[config.mk]
export PLATFORM = ihp-sg13g2
export DESIGN_NAME = control_unit
export DESIGN_NICKNAME = d
export VERILOG_FILES = /design/src/rtl/ctl_pkg.sv /design/src/rtl/instr_decode.sv /design/src/rtl/control_unit.sv
export SDC_FILE = /design/constraint.sdc
export NUM_CORES = 1
export LEC_CHECK = 0
export BUFFER_PORTS_ARGS = -buffer_cell sg13g2_buf_4
export CAP_MARGIN = 20
export CORE_AREA = 30 30 93 96
export CTS_BUF_LIST = sg13g2_buf_8
export CTS_CLUSTER_SIZE = 4
export DETAILED_ROUTE_END_ITERATION = 8
export DIE_AREA = 0 0 123 126
export GPL_TIMING_DRIVEN = 1
export PLACE_DENSITY_LB_ADDON = 0.2
export SLEW_MARGIN = 20
export SYNTH_ARGS = -nofsm -noshare
export SYNTH_HDL_FRONTEND = slang
export SYNTH_SLANG_ARGS = --single-unit
[constraint.sdc]
create_clock -name clock -period 0.9 [get_ports clock]
set_clock_uncertainty 0.05 [all_clocks]
set_input_delay 0.045 -clock clock [delete_from_list [all_inputs] [get_ports clock]]
set_output_delay 0.045 -clock clock [all_outputs]
set_load 0.005 [all_outputs]
[src/rtl/ctl_pkg.sv]
// ctl_pkg: shared types and constants for the hardwired control sequencer.
//   - state_e : sequencer states (IDLE while clear is held, F0-F2 fetch,
//               T3-T7 execute, HALT park state)
//   - iclass_e: instruction classes produced by instr_decode
//   - opcode constants, ALU_ADD, and IR field bit positions
// Optional feature macro used by the files importing this package: MULDIV_EN.
package ctl_pkg;

  typedef enum logic [3:0] {
    ST_IDLE = 4'd0,
    ST_F0   = 4'd1,
    ST_F1   = 4'd2,
    ST_F2   = 4'd3,
    ST_T3   = 4'd4,
    ST_T4   = 4'd5,
    ST_T5   = 4'd6,
    ST_T6   = 4'd7,
    ST_T7   = 4'd8,
    ST_HALT = 4'd9
  } state_e;

  typedef enum logic [2:0] {
    CLS_ALU    = 3'd0,
    CLS_LD     = 3'd1,
    CLS_ST     = 3'd2,
    CLS_MULDIV = 3'd3,
    CLS_NOP    = 3'd4,
    CLS_HALT   = 3'd5
  } iclass_e;

  localparam logic [4:0] OP_ALU_MAX = 5'd12;
  localparam logic [4:0] OP_LD      = 5'd13;
  localparam logic [4:0] OP_ST      = 5'd14;
  localparam logic [4:0] OP_MUL     = 5'd15;
  localparam logic [4:0] OP_DIV     = 5'd16;
  localparam logic [4:0] OP_NOP     = 5'd26;
  localparam logic [4:0] OP_HALT    = 5'd27;

  localparam logic [4:0] ALU_ADD    = 5'd3;

  localparam int OPC_MSB = 31;
  localparam int OPC_LSB = 27;
  localparam int RA_MSB  = 26;
  localparam int RA_LSB  = 23;
  localparam int RB_MSB  = 22;
  localparam int RB_LSB  = 19;
  localparam int RC_MSB  = 18;
  localparam int RC_LSB  = 15;
  localparam int C_MSB   = 18;
  localparam int C_LSB   = 0;

endpackage

[src/rtl/instr_decode.sv]
// instr_decode: combinational instruction decoder.
// Ports:
//   ir_i      in  32 : current IR contents
//   iclass_o  out 3  : instruction class (ctl_pkg::iclass_e encoding)
//   ra_o/rb_o/rc_o out 4 : register fields
//   op_o      out 5  : raw opcode field
// Macro MULDIV_EN: when undefined, opcodes 15/16 are classified as nop.
module instr_decode
  import ctl_pkg::*;
(
  input  logic [31:0] ir_i,
  output logic [2:0]  iclass_o,
  output logic [3:0]  ra_o,
  output logic [3:0]  rb_o,
  output logic [3:0]  rc_o,
  output logic [4:0]  op_o
);

  logic [4:0] op_s;
  // The constant field C is consumed by the datapath (Cout), not by the sequencer.
  logic       unused_c_bits_s;

  assign op_s = ir_i[OPC_MSB:OPC_LSB];
  assign op_o = op_s;
  assign ra_o = ir_i[RA_MSB:RA_LSB];
  assign rb_o = ir_i[RB_MSB:RB_LSB];
  assign rc_o = ir_i[RC_MSB:RC_LSB];
  assign unused_c_bits_s = ^ir_i[RC_LSB-1:C_LSB];

  // Opcode to instruction class; anything not recognised behaves as nop.
  always_comb begin
    iclass_o = CLS_NOP;
    if (op_s <= OP_ALU_MAX) begin
      iclass_o = CLS_ALU;
    end else begin
      case (op_s)
        OP_LD:   iclass_o = CLS_LD;
        OP_ST:   iclass_o = CLS_ST;
        OP_MUL,
        OP_DIV: begin
`ifdef MULDIV_EN
          iclass_o = CLS_MULDIV;
`else
          iclass_o = CLS_NOP;
`endif
        end
        OP_HALT: iclass_o = CLS_HALT;
        OP_NOP:  iclass_o = CLS_NOP;
        default: iclass_o = CLS_NOP;
      endcase
    end
  end

endmodule

[src/rtl/control_unit.sv]
// control_unit: hardwired Moore control sequencer for the 32-bit bus datapath.
// Fetches (F0-F2), decodes IR and steps through T3-T7 driving datapath strobes.
// Ports:
//   clock, clear (async, active-high), ir[31:0]
//   reg_in_en/reg_in_sel[3:0], reg_out_en/reg_out_sel[3:0] : register file selects
//   PCout PCin IncPC MARin MDRin MDRout IRin Yin Zin Zhighout Zlowout HIin LOin
//   Cout, read, write, opcode[4:0] (ALU op), run (low while reset or halted)
// Macro MULDIV_EN: enables the 7-cycle mul/div HI/LO sequence; when undefined
// HIin, LOin and Zhighout are never asserted.
module control_unit
  import ctl_pkg::*;
(
  input  logic        clock,
  input  logic        clear,
  input  logic [31:0] ir,
  output logic        reg_in_en,
  output logic [3:0]  reg_in_sel,
  output logic        reg_out_en,
  output logic [3:0]  reg_out_sel,
  output logic        PCout,
  output logic        PCin,
  output logic        IncPC,
  output logic        MARin,
  output logic        MDRin,
  output logic        MDRout,
  output logic        IRin,
  output logic        Yin,
  output logic        Zin,
  output logic        Zhighout,
  output logic        Zlowout,
  output logic        HIin,
  output logic        LOin,
  output logic        Cout,
  output logic        read,
  output logic        write,
  output logic [4:0]  opcode,
  output logic        run
);

  state_e     state_q;
  state_e     state_d;
  logic [2:0] cls_s;
  logic [3:0] ra_s;
  logic [3:0] rb_s;
  logic [3:0] rc_s;
  logic [4:0] op_s;

  instr_decode u_decode (
    .ir_i     (ir),
    .iclass_o (cls_s),
    .ra_o     (ra_s),
    .rb_o     (rb_s),
    .rc_o     (rc_s),
    .op_o     (op_s)
  );

  // State register; clear parks the sequencer in IDLE so every output drops at once.
  always_ff @(posedge clock or posedge clear) begin
    if (clear) begin
      state_q <= ST_IDLE;
    end else begin
      state_q <= state_d;
    end
  end

  // Next-state sequencing; instruction length is chosen by class at F2, T5 and T6.
  always_comb begin
    state_d = ST_IDLE;
    case (state_q)
      ST_IDLE: state_d = ST_F0;
      ST_F0:   state_d = ST_F1;
      ST_F1:   state_d = ST_F2;
      ST_F2: begin
        case (cls_s)
          CLS_ALU, CLS_LD, CLS_ST, CLS_MULDIV: state_d = ST_T3;
          CLS_HALT: state_d = ST_HALT;
          default:  state_d = ST_F0;
        endcase
      end
      ST_T3:   state_d = ST_T4;
      ST_T4:   state_d = ST_T5;
      ST_T5: begin
        case (cls_s)
          CLS_LD, CLS_ST, CLS_MULDIV: state_d = ST_T6;
          default: state_d = ST_F0;
        endcase
      end
      ST_T6: begin
        case (cls_s)
          CLS_LD, CLS_ST: state_d = ST_T7;
          default: state_d = ST_F0;
        endcase
      end
      ST_T7:   state_d = ST_F0;
      ST_HALT: state_d = ST_HALT;
      default: state_d = ST_IDLE;
    endcase
  end

  // Moore output decode from state and IR class; anything not set stays 0.
  always_comb begin
    reg_in_en   = 1'b0;
    reg_in_sel  = 4'd0;
    reg_out_en  = 1'b0;
    reg_out_sel = 4'd0;
    PCout       = 1'b0;
    PCin        = 1'b0;
    IncPC       = 1'b0;
    MARin       = 1'b0;
    MDRin       = 1'b0;
    MDRout      = 1'b0;
    IRin        = 1'b0;
    Yin         = 1'b0;
    Zin         = 1'b0;
    Zhighout    = 1'b0;
    Zlowout     = 1'b0;
    HIin        = 1'b0;
    LOin        = 1'b0;
    Cout        = 1'b0;
    read        = 1'b0;
    write       = 1'b0;
    opcode      = 5'd0;
    run         = 1'b0;
    case (state_q)
      ST_F0: begin
        run   = 1'b1;
        PCout = 1'b1;
        MARin = 1'b1;
        IncPC = 1'b1;
        Zin   = 1'b1;
      end
      ST_F1: begin
        run     = 1'b1;
        Zlowout = 1'b1;
        PCin    = 1'b1;
        read    = 1'b1;
        MDRin   = 1'b1;
      end
      ST_F2: begin
        run    = 1'b1;
        MDRout = 1'b1;
        IRin   = 1'b1;
      end
      ST_T3: begin
        run         = 1'b1;
        reg_out_en  = 1'b1;
        reg_out_sel = rb_s;
        Yin         = 1'b1;
      end
      ST_T4: begin
        run = 1'b1;
        Zin = 1'b1;
        case (cls_s)
          CLS_ALU, CLS_MULDIV: begin
            reg_out_en  = 1'b1;
            reg_out_sel = rc_s;
            opcode      = op_s;
          end
          CLS_LD, CLS_ST: begin
            Cout   = 1'b1;
            opcode = ALU_ADD;
          end
          default: opcode = 5'd0;
        endcase
      end
      ST_T5: begin
        run     = 1'b1;
        Zlowout = 1'b1;
        case (cls_s)
          CLS_ALU: begin
            reg_in_en  = 1'b1;
            reg_in_sel = ra_s;
          end
          CLS_LD, CLS_ST: MARin = 1'b1;
`ifdef MULDIV_EN
          CLS_MULDIV: LOin = 1'b1;
`else
`endif
          default: MARin = 1'b0;
        endcase
      end
      ST_T6: begin
        run = 1'b1;
        case (cls_s)
          CLS_LD: begin
            read  = 1'b1;
            MDRin = 1'b1;
          end
          CLS_ST: begin
            // read stays 0 so MDR takes the bus (Ra) rather than memory.
            reg_out_en  = 1'b1;
            reg_out_sel = ra_s;
            MDRin       = 1'b1;
          end
`ifdef MULDIV_EN
          CLS_MULDIV: begin
            Zhighout = 1'b1;
            HIin     = 1'b1;
          end
`else
`endif
          default: MDRin = 1'b0;
        endcase
      end
      ST_T7: begin
        run = 1'b1;
        case (cls_s)
          CLS_LD: begin
            MDRout     = 1'b1;
            reg_in_en  = 1'b1;
            reg_in_sel = ra_s;
          end
          CLS_ST:  write = 1'b1;
          default: write = 1'b0;
        endcase
      end
      ST_IDLE: run = 1'b0;
      ST_HALT: run = 1'b0;
      default: run = 1'b0;
    endcase
  end

endmodule

==> results of run 1 <==
[cell type report]
cell class                 instances  area share (%)
inverter                           9            2.47
timing repair buffer             103            49.2
sequential                         4            8.13
tie                                4            1.16
multi-input combinational         80            36.2
clock buffer                       3            2.83
[power groups by stage]
stage / combinational (mW) / sequential, mW / clock (mW)
final: 1.85 / 0.407 / 0.301
after global placement: 1.16 / 0.402 / 0
after global routing: 1.99 / 0.408 / 0.315
after detailed placement: 1.18 / 0.403 / 0
after floorplan: 0.508 / 0.357 / 0
after CTS: 1.60 / 0.405 / 0.305
[cells by family after synthesis]
family | share of synthesized area [%]
AND/OR/NAND/NOR | 49.3
AO/OA/AOI/OAI | 19.4
buffers and inverters | 11.3
flip-flops | 17.9
XOR/XNOR | 1.33
other | 0.665
[layer usage]
layer   track usage, %  vias up
Metal5               0        -
Metal2            11.7      494
Metal3            6.12       15
Metal1               -      545
Metal4               0        0
[per-stage QoR]
stage                     TNS, ns  util (%)
final                       -2.83      62.3
after global placement     -0.302      48.2
after CTS                   -1.52      58.3
after global routing        -4.34      62.3
after detailed placement   -0.447      48.2
after floorplan                 0         -
[layout by cell type (no fill, tap or decap)]
cell type,synthesis,layout
dfrbpq_2,0,4
nor3_2,0,7
nand3b_1,1,1
or2_1,2,2
tielo,1,4
buf_4,1,42
inv_2,0,1
nor2b_1,1,1
and2_2,1,2
buf_2,1,16
nand2b_2,1,2
nand2_1,10,7
o21ai_1,3,3
nand2b_1,8,7
nor2_2,2,11
a22oi_1,5,5
or3_2,1,1
xnor2_1,1,1
buf_1,7,36
nor4_2,1,2
inv_1,9,6
a21oi_2,2,7
a21o_1,3,3
nor4_1,2,1
nand2_2,0,3
inv_4,0,2
and2_1,4,3
buf_8,0,12
a21oi_1,7,2
nand4_1,1,1
nand3_1,8,8
[Yosys cell counts]
library cell	number
a22oi_1	5
inv_1	9
nor4_2	1
nor3_1	7
nand4_1	1
a21o_1	3
buf_2	1
nand3b_1	1
nor2b_1	1
nand2b_1	8
xnor2_1	1
nor4_1	2
nand3_1	8
or3_2	1
buf_1	7
dfrbpq_1	4
o21ai_1	3
tielo	1
nand2b_2	1
nor2_2	2
and2_1	4
buf_4	1
nor2_1	9
a21oi_2	2
nand2_1	10
and2_2	1
a21oi_1	7
or2_1	2
[critical path, delay by kind of cell (launching register included)]
kind          cells  cell delay (ns)
simple gates      4             0.29
flops             1             0.20
buf+inv           4             0.36
[worst paths after layout]
path,slack (ns),depth (start not counted),start,end
setup / recovery,-0.17,8,state_q[1],MARin
hold / removal,0.15,2,clear,state_q[3]
setup reg to reg,-0.09,8,state_q[1],state_q[1]
hold reg to reg,0.36,3,state_q[0],state_q[3]
max in group asynchronous,0.63,2,clear,state_q[0]
min in group clock,0.18,4,ir[29],state_q[3]
[timing repair]
item	4_1_cts	5_1_grt
setup buffers	20	17
pin swaps	23	13
cloned	0	0
endpoints found under the hold margin	0	0
endpoints found under the setup margin	28	31
gates resized for setup	44	23
==> impl_metrics.tcl, run 1 <==
set metrics [dict create \
    viasPerCell 5.19 \
    antenna_found_initial 0 \
    postCtsHoldBufs 0 \
    finalMaxSlewViolations 0 \
    syn_area_sq_mm 0.00109 \
    grt_pass1_vias 1084 \
    maxCapViolations 0 \
    syn_avg_cell_area_sq_um 10.6 \
    startpoint_type "register" \
    place_area_sq_mm 0.00193 \
    holdWs_ns 0.147 \
    status "finished, violations left" \
    worstSetupPathType "register to output port" \
    ys_seq_elements 4 \
    io_pins 66 \
    grt_pass1_wl_um 7490 \
    switching_share_pct 36.0 \
    syn-instance-count 103 \
    htreeDepth 1 \
    hold_viol 0 \
    synth_top_area_share_pct 17.9 \
    clk_latency_ns 0.12 \
    num_vias 1054 \
    top_layer_used "Metal4" \
    cts_tree "built" \
    portBuffers 46 \
    arrival_ns 0.97 \
    diodes 0 \
    nWellTaps 0 \
    leakage_nw 116 \
    fin_crit_sh_pct 119 \
    synthTopCellsByArea "dfrbpq_1 (18%), nand2_1 (6.6%), nand2b_1 (6.6%)" \
    setup_viol 29 \
    die_w_um 123 \
    drc 0 \
    grt_usage_pct 4.27 \
    largest_reg_flops 4 \
    crit_required_ns 0.81 \
    clkPwrFrac_pct 11.8 \
    cp_max_fo 5 \
    peakVddDrop_mv 7.51 \
    area_growth_pct 129 \
    worst_path_max_delay_cell "dfrbpq_2" \
    hold_path_class "primary input to asynchronous set/reset pin" \
    power_frac_comb_pct 72.3 \
    clk_pin_slew_worst_paths_ns 0.02 \
    path_cells "buf_1, buf_2, nand2b_1, buf_2, nor2_2, nand3_1, nand2b_1, buf_4" \
    gp_congestion 0.560 \
    fmax_ghz 0.938 \
    slew_headroom_pct 93.0 \
    cpPeakStageDelay_ns 0.20 \
    pre_cts_ws_ns -0.0631 \
    instances_no_fill 203 \
    metal3_length_um 1970 \
    gr-total-overflow 0 \
    power_mw 2.56 \
    cts_buffers 3 \
    dr_wl_metal4_um 38 \
    yosysWarningCount 1 \
    yosysSeqAreaShare_pct 17.9 \
    period_needed_ns 1.07 \
    seqPwrFrac_pct 15.9 \
    cts.sinks 4 \
    dr.pass1.iters 4 \
    fp.dieH_um 126 \
    dp_hpwl_um 3890 \
    multi_input_area_sq_um 905 \
    design.core.area_sq_mm 0.00401 \
    synth_top_cell_by_area "dfrbpq_1" \
    fillerInstances 238 \
    nNetsFinal 239 \
    start_util_pct 27.2 \
    clock_path_buffers 2 \
    cts-root-buf "buf_8" \
    p_int_mw 1.64 \
    tightest_slew_ns 0.175 \
    rsz0062_at_grt "true" \
    wl_um 5060 \
    drive_gt1_share_pct 55.2 \
    placement_rows 17 \
    final_area_sq_mm 0.00250 \
    fin_ws_ns -0.167 \
    cp-end-kind "output port" \
    p_per_area_mw_per_mm2 1020 \
    wl_per_cell_um 24.9 \
    drt-initial-drc-count 47 \
    switchingPower_uw 920 \
    dpl.cell_count 173 \
    top_register "state_q" \
    postRouteAntennaNets 0 \
    grt_max_degree 9 \
    yosysUniqueCellTypes 28 \
    violations "setup timing" \
    reg_top3 "state_q x4" \
    die_area_sq_mm 0.0155 \
    wl_metal2_um 3040 \
    regArea_sq_um 203 \
    drv_fanout 0 \
]
Power figures use the tool's default switching activity.
==> run 2, diff against run 1 <==
--- a/config.mk
+++ b/config.mk
@@ -5,10 +5,10 @@
 export SDC_FILE = /design/constraint.sdc
 export NUM_CORES = 1
 export LEC_CHECK = 0
+export ABC_CLOCK_PERIOD_IN_PS = 900
 export BUFFER_PORTS_ARGS = -buffer_cell sg13g2_buf_4
 export CAP_MARGIN = 20
 export CORE_AREA = 30 30 93 96
-export CTS_BUF_LIST = sg13g2_buf_8
 export CTS_CLUSTER_SIZE = 4
 export DETAILED_ROUTE_END_ITERATION = 8
 export DIE_AREA = 0 0 123 126
==> run 2 against run 1 <==
  * The run still ends with setup timing unresolved
  * Sequential power is essentially flat
  * Critical path depth is 1 lower
  * Cell count is 2.5% lower
  * Die area is the same
  * Utilization down 1.2 points
  * Sequential share of layout area is 0.16 points higher
  * First-iteration DRC count down 32%
  * Combinational power hardly changed
  * Hold slack got worse by 0.024 ns
  * Largest cell class unchanged
==> impl_metrics.tcl, run 2 (same netlist as run 1, synthesis figures left out) <==
set metrics [dict create \
    status "finished, violations left" \
    violations "setup timing" \
    cp.depth 7 \
    crit-reg2reg-launch "state_q[3]" \
    dr.pass1.iters 4 \
    mostFrequentLayoutCells "buf_4 (38), buf_1 (31), buf_2 (19), buf_8 (13), nor2_2 (10)" \
    p_per_area_mw_per_mm2 963 \
    clk_pin_slew_worst_paths_ns 0.03 \
    drc 0 \
    start_util_pct 27.2 \
    drive_gt1_share_pct 55.6 \
    fin_ws_ns -0.177 \
    slew_headroom_pct 93.8 \
    io_pins 66 \
    holdWs_ns 0.123 \
    path_cells "nand2b_2, buf_1, nor2_2, a22oi_1, buf_4, nor3_2, buf_4" \
    num_vias 1027 \
    fmax_ghz 0.928 \
    die_area_sq_mm 0.0155 \
    path_buf_inv 3 \
    tightest_slew_ns 0.155 \
    design.core.area_sq_mm 0.00401 \
    worstSetupPathType "register to output port" \
    cpPeakStageDelay_ns 0.19 \
    clock_path_buffers 2 \
    final_common_cell "buf_4" \
    hold_viol 0 \
    fp.dieH_um 126 \
    wl_um 4930 \
    reg2reg_slack_ns -0.03 \
    cts_buffers 3 \
    crit_top_cell "buf_4" \
    arrival_ns 0.98 \
    largest_reg_flops 4 \
    nNetsFinal 234 \
    die_w_um 123 \
    leakage_nw 120 \
    startpoint_type "register" \
    grt_usage_pct 4.26 \
    cts-root-buf "buf_2" \
    cts.sinks 4 \
    cp_top_family "buffers and inverters" \
    peakVddDrop_mv 10.1 \
    gp_congestion 0.560 \
    top_register "state_q" \
    clk_latency_ns 0.13 \
    nWellTaps 0 \
    period_needed_ns 1.08 \
    htreeDepth 1 \
    postRouteAntennaNets 0 \
    drv_fanout 0 \
    gr-total-overflow 0 \
    viasPerCell 5.19 \
    setup_viol 30 \
    hold_path_class "primary input to asynchronous set/reset pin" \
    fin_crit_sh_pct 120 \
    wl_per_cell_um 24.9 \
    ff2ff_path_depth 7 \
    finalMaxSlewViolations 0 \
    postCtsHoldBufs 0 \
    grt_pass1_wl_um 7420 \
    maxCapViolations 0 \
    antenna_found_initial 0 \
    reg_top3 "state_q x4" \
    portBuffers 46 \
    grt_pass1_vias 1078 \
    cp-end-kind "output port" \
    rsz0062_at_grt "true" \
    dp_hpwl_um 3890 \
    cp_max_fo 5 \
    diodes 0 \
    drt-initial-drc-count 32 \
    rr_endpoint "state_q[3]" \
    crit_required_ns 0.81 \
    cts_tree "built" \
    finalSetupTns_ns -3.20 \
    placement_rows 17 \
    grt_max_degree 9 \
    area_growth_pct 124 \
    worst_path_max_delay_cell "dfrbpq_2" \
]
==> run 2: timing repair <==
action	CTS	global route
endpoints found under the setup margin	29	32
setup buffers	17	10
resized for setup	48	18
pin swaps	22	14
==> run 2: through the flow <==
stage	setup slack [ns]	instance area, sq um	utilization [%]	power (mW)	std cells
after detailed placement	-0.0631	1930	48.2	1.58	173
after floorplan	0.0295	1110	-	0.864	106
after CTS	-0.149	2290	57.2	2.13	191
final	-0.177	2450	61.1	2.36	198
after global placement	-0.0457	1930	48.2	1.56	173
after global routing	-0.226	2450	61.1	2.51	198
==> run 2: cell type report <==
cell class                 instances  area (sq um)
timing repair buffer              98          1230
multi-input combinational         80           904
sequential                         4           203
clock buffer                       3          27.2
tie                                4          29.0
fill                             237          1560
inverter                           9          58.1
==> run 2: report_power, final <==
group	internal, mW	switching (mW)
sequential	0.350	0.0603
clock	0.0649	0.0420
combinational	1.07	0.768
==> run 2: worst max path at each step <==
stage,start,to
2_1_floorplan,state_q[3],state_q[3]
3_3_place_gp,state_q[3],reg_out_sel[1]
3_5_place_dp,state_q[3],reg_out_sel[3]
4_1_cts,state_q[3],reg_out_sel[0]
5_1_grt,state_q[3],reg_in_sel[0]
6_report,state_q[3],reg_in_sel[3]
==> run 2: metal layers <==
layer / GRT usage [%] / vias up / routed length (um)
Metal5: 0 / - / 0
Metal4: 0 / 0 / 60
Metal3: 6.12 / 19 / 1900
Metal2: 11.6 / 469 / 2970
Metal1: - / 539 / -
==> run 2: worst register-to-register path: cells and delay by family (launching register included) <==
kind	cells	stage delay (ns)
buffers and inverters	3	0.25
and+or+nand+nor	3	0.24
DFF	1	0.19
AOI/OAI and AO/OA	1	0.08
==> run 3, diff against run 2 <==
--- a/config.mk
+++ b/config.mk
@@ -14,6 +14,7 @@
 export DIE_AREA = 0 0 123 126
 export GPL_TIMING_DRIVEN = 1
 export PLACE_DENSITY_LB_ADDON = 0.2
+export REMOVE_ABC_BUFFERS = 1
 export SLEW_MARGIN = 20
 export SYNTH_ARGS = -nofsm -noshare
 export SYNTH_HDL_FRONTEND = slang
==> run 3 against run 2 <==
  * The run still ends with setup timing unresolved
  * Non-clock buffer count is 12 lower
  * Wire length down 6.1%
  * Total power fell by 11%
  * Worst setup slack gained 0.035 ns
  * Hold slack gained 0.0062 ns
  * Clock power is 4% lower
  * Highest routed layer unchanged
==> impl_metrics.tcl, run 3 (same netlist as run 1, synthesis figures left out) <==
set metrics [dict create \
    clk_latency_ns 0.13 \
    grt_pass1_wl_um 6760 \
    viasPerCell 5.11 \
    finalMaxSlewViolations 0 \
    period_needed_ns 1.04 \
    gp_congestion 0.553 \
    leakage_nw 130 \
    dpl.cell_count 173 \
    ff2ff_path_depth 6 \
    htreeDepth 1 \
    setup_viol 27 \
    area_growth_pct 111 \
    mostFrequentLayoutCells "buf_4 (44), buf_1 (22), buf_2 (15), nor2_2 (9)" \
    dr.pass1.iters 4 \
    nNetsFinal 222 \
    num_vias 950 \
    diodes 0 \
    clock_path_buffers 2 \
    cts-root-buf "buf_2" \
    drt-initial-drc-count 35 \
    hold_path_class "primary input to asynchronous set/reset pin" \
    io_pins 66 \
    wl_per_cell_um 24.9 \
    place_area_sq_mm 0.00194 \
    hold_viol 0 \
    final_common_cell "buf_4" \
    drc 0 \
    multi_input_area_sq_um 887 \
    regArea_sq_um 203 \
    cts.sinks 4 \
    maxCapViolations 0 \
    design.core.area_sq_mm 0.00401 \
    cp-end-kind "output port" \
    rsz0062_at_grt "true" \
    holdWs_ns 0.129 \
    crit_required_ns 0.81 \
    peakVddDrop_mv 8.57 \
    reg2reg_slack_ns -0.03 \
    grt_usage_pct 3.90 \
    instances_no_fill 186 \
    startpoint_type "register" \
    tightest_slew_ns 0.152 \
    wl_um 4630 \
    slew_headroom_pct 94.0 \
    arrival_ns 0.95 \
    fin_ws_ns -0.142 \
    die_area_sq_mm 0.0155 \
    fp.dieH_um 126 \
    postCtsHoldBufs 0 \
    drv_fanout 0 \
    die_w_um 123 \
    final_area_sq_mm 0.00230 \
    antenna_found_initial 0 \
    crit-reg2reg-launch "state_q[3]" \
    top_register "state_q" \
    portBuffers 46 \
    status "finished, violations left" \
    rr_endpoint "state_q[3]" \
    drive_gt1_share_pct 55.9 \
    dp_hpwl_um 3880 \
    fillerInstances 225 \
    cp_max_fo 6 \
    reg_top3 "state_q x4" \
    worstSetupPathType "register to output port" \
    clk_pin_slew_worst_paths_ns 0.03 \
    grt_max_degree 8 \
    start_util_pct 27.2 \
    p_per_area_mw_per_mm2 912 \
    grt_pass1_vias 988 \
    postRouteAntennaNets 0 \
    placement_rows 17 \
    cts_buffers 3 \
    nWellTaps 0 \
    fin_crit_sh_pct 116 \
    cts_tree "built" \
    fmax_ghz 0.960 \
    finalSetupTns_ns -2.49 \
    gr-total-overflow 0 \
    largest_reg_flops 4 \
    violations "setup timing" \
]
run 3: through the flow:
stage	total power [mW]	setup slack, ns	utilization (%)
after detailed placement	1.57	-0.0386	48.4
after CTS	1.93	-0.137	53.8
after global placement	1.55	-0.0597	48.4
final	2.10	-0.142	57.4
after floorplan	0.823	0.0239	-
after global routing	2.25	-0.210	57.4
run 3: timing repair:
item,in CTS,in global routing
setup buffers,4,7
gates resized for setup,33,21
endpoints found under the setup margin,30,30
pin swaps,18,10
run 3: layer usage:
metal | up-vias | track usage [%] | wire length, um
Metal1 | 507 | - | -
Metal2 | 430 | 9.44 | 2500
Metal3 | 13 | 6.53 | 2100
Metal4 | 0 | 0 | 36
Metal5 | - | 0 | 0
run 3: cell type report:
type / count / share of cell area (%)
timing repair buffer: 86 / 47.6
tie: 4 / 1.26
clock buffer: 3 / 1.18
multi-input combinational: 80 / 38.6
inverter: 9 / 2.52
sequential: 4 / 8.83
run 3: how the worst max path moves through the flow:
| stage | startpoint | endpoint | slack [ns] |
|---|---|---|---|
| 2_1_floorplan | state_q[3] | state_q[3] | 0.02 |
| 3_3_place_gp | state_q[1] | state_q[3] | -0.06 |
| 3_5_place_dp | state_q[3] | state_q[1] | -0.04 |
| 4_1_cts | state_q[3] | reg_in_sel[0] | -0.14 |
| 5_1_grt | state_q[3] | opcode[1] | -0.21 |
| 6_report | state_q[3] | reg_out_sel[2] | -0.14 |
run 3: critical path, cell delays in order (launching register included):
cell and delay, ns:
dfrbpq_2 0.19, nand2b_2 0.13, buf_2 0.10, nor2_1 0.06
buf_2 0.12, a22oi_1 0.09, nand2_1 0.05, buf_4 0.09
run 3: report_power, final:
part | total, mW | internal, mW | switching, mW
combinational | 1.58 | 0.904 | 0.679
clock | 0.103 | 0.0648 | 0.0381
sequential | 0.412 | 0.350 | 0.0623
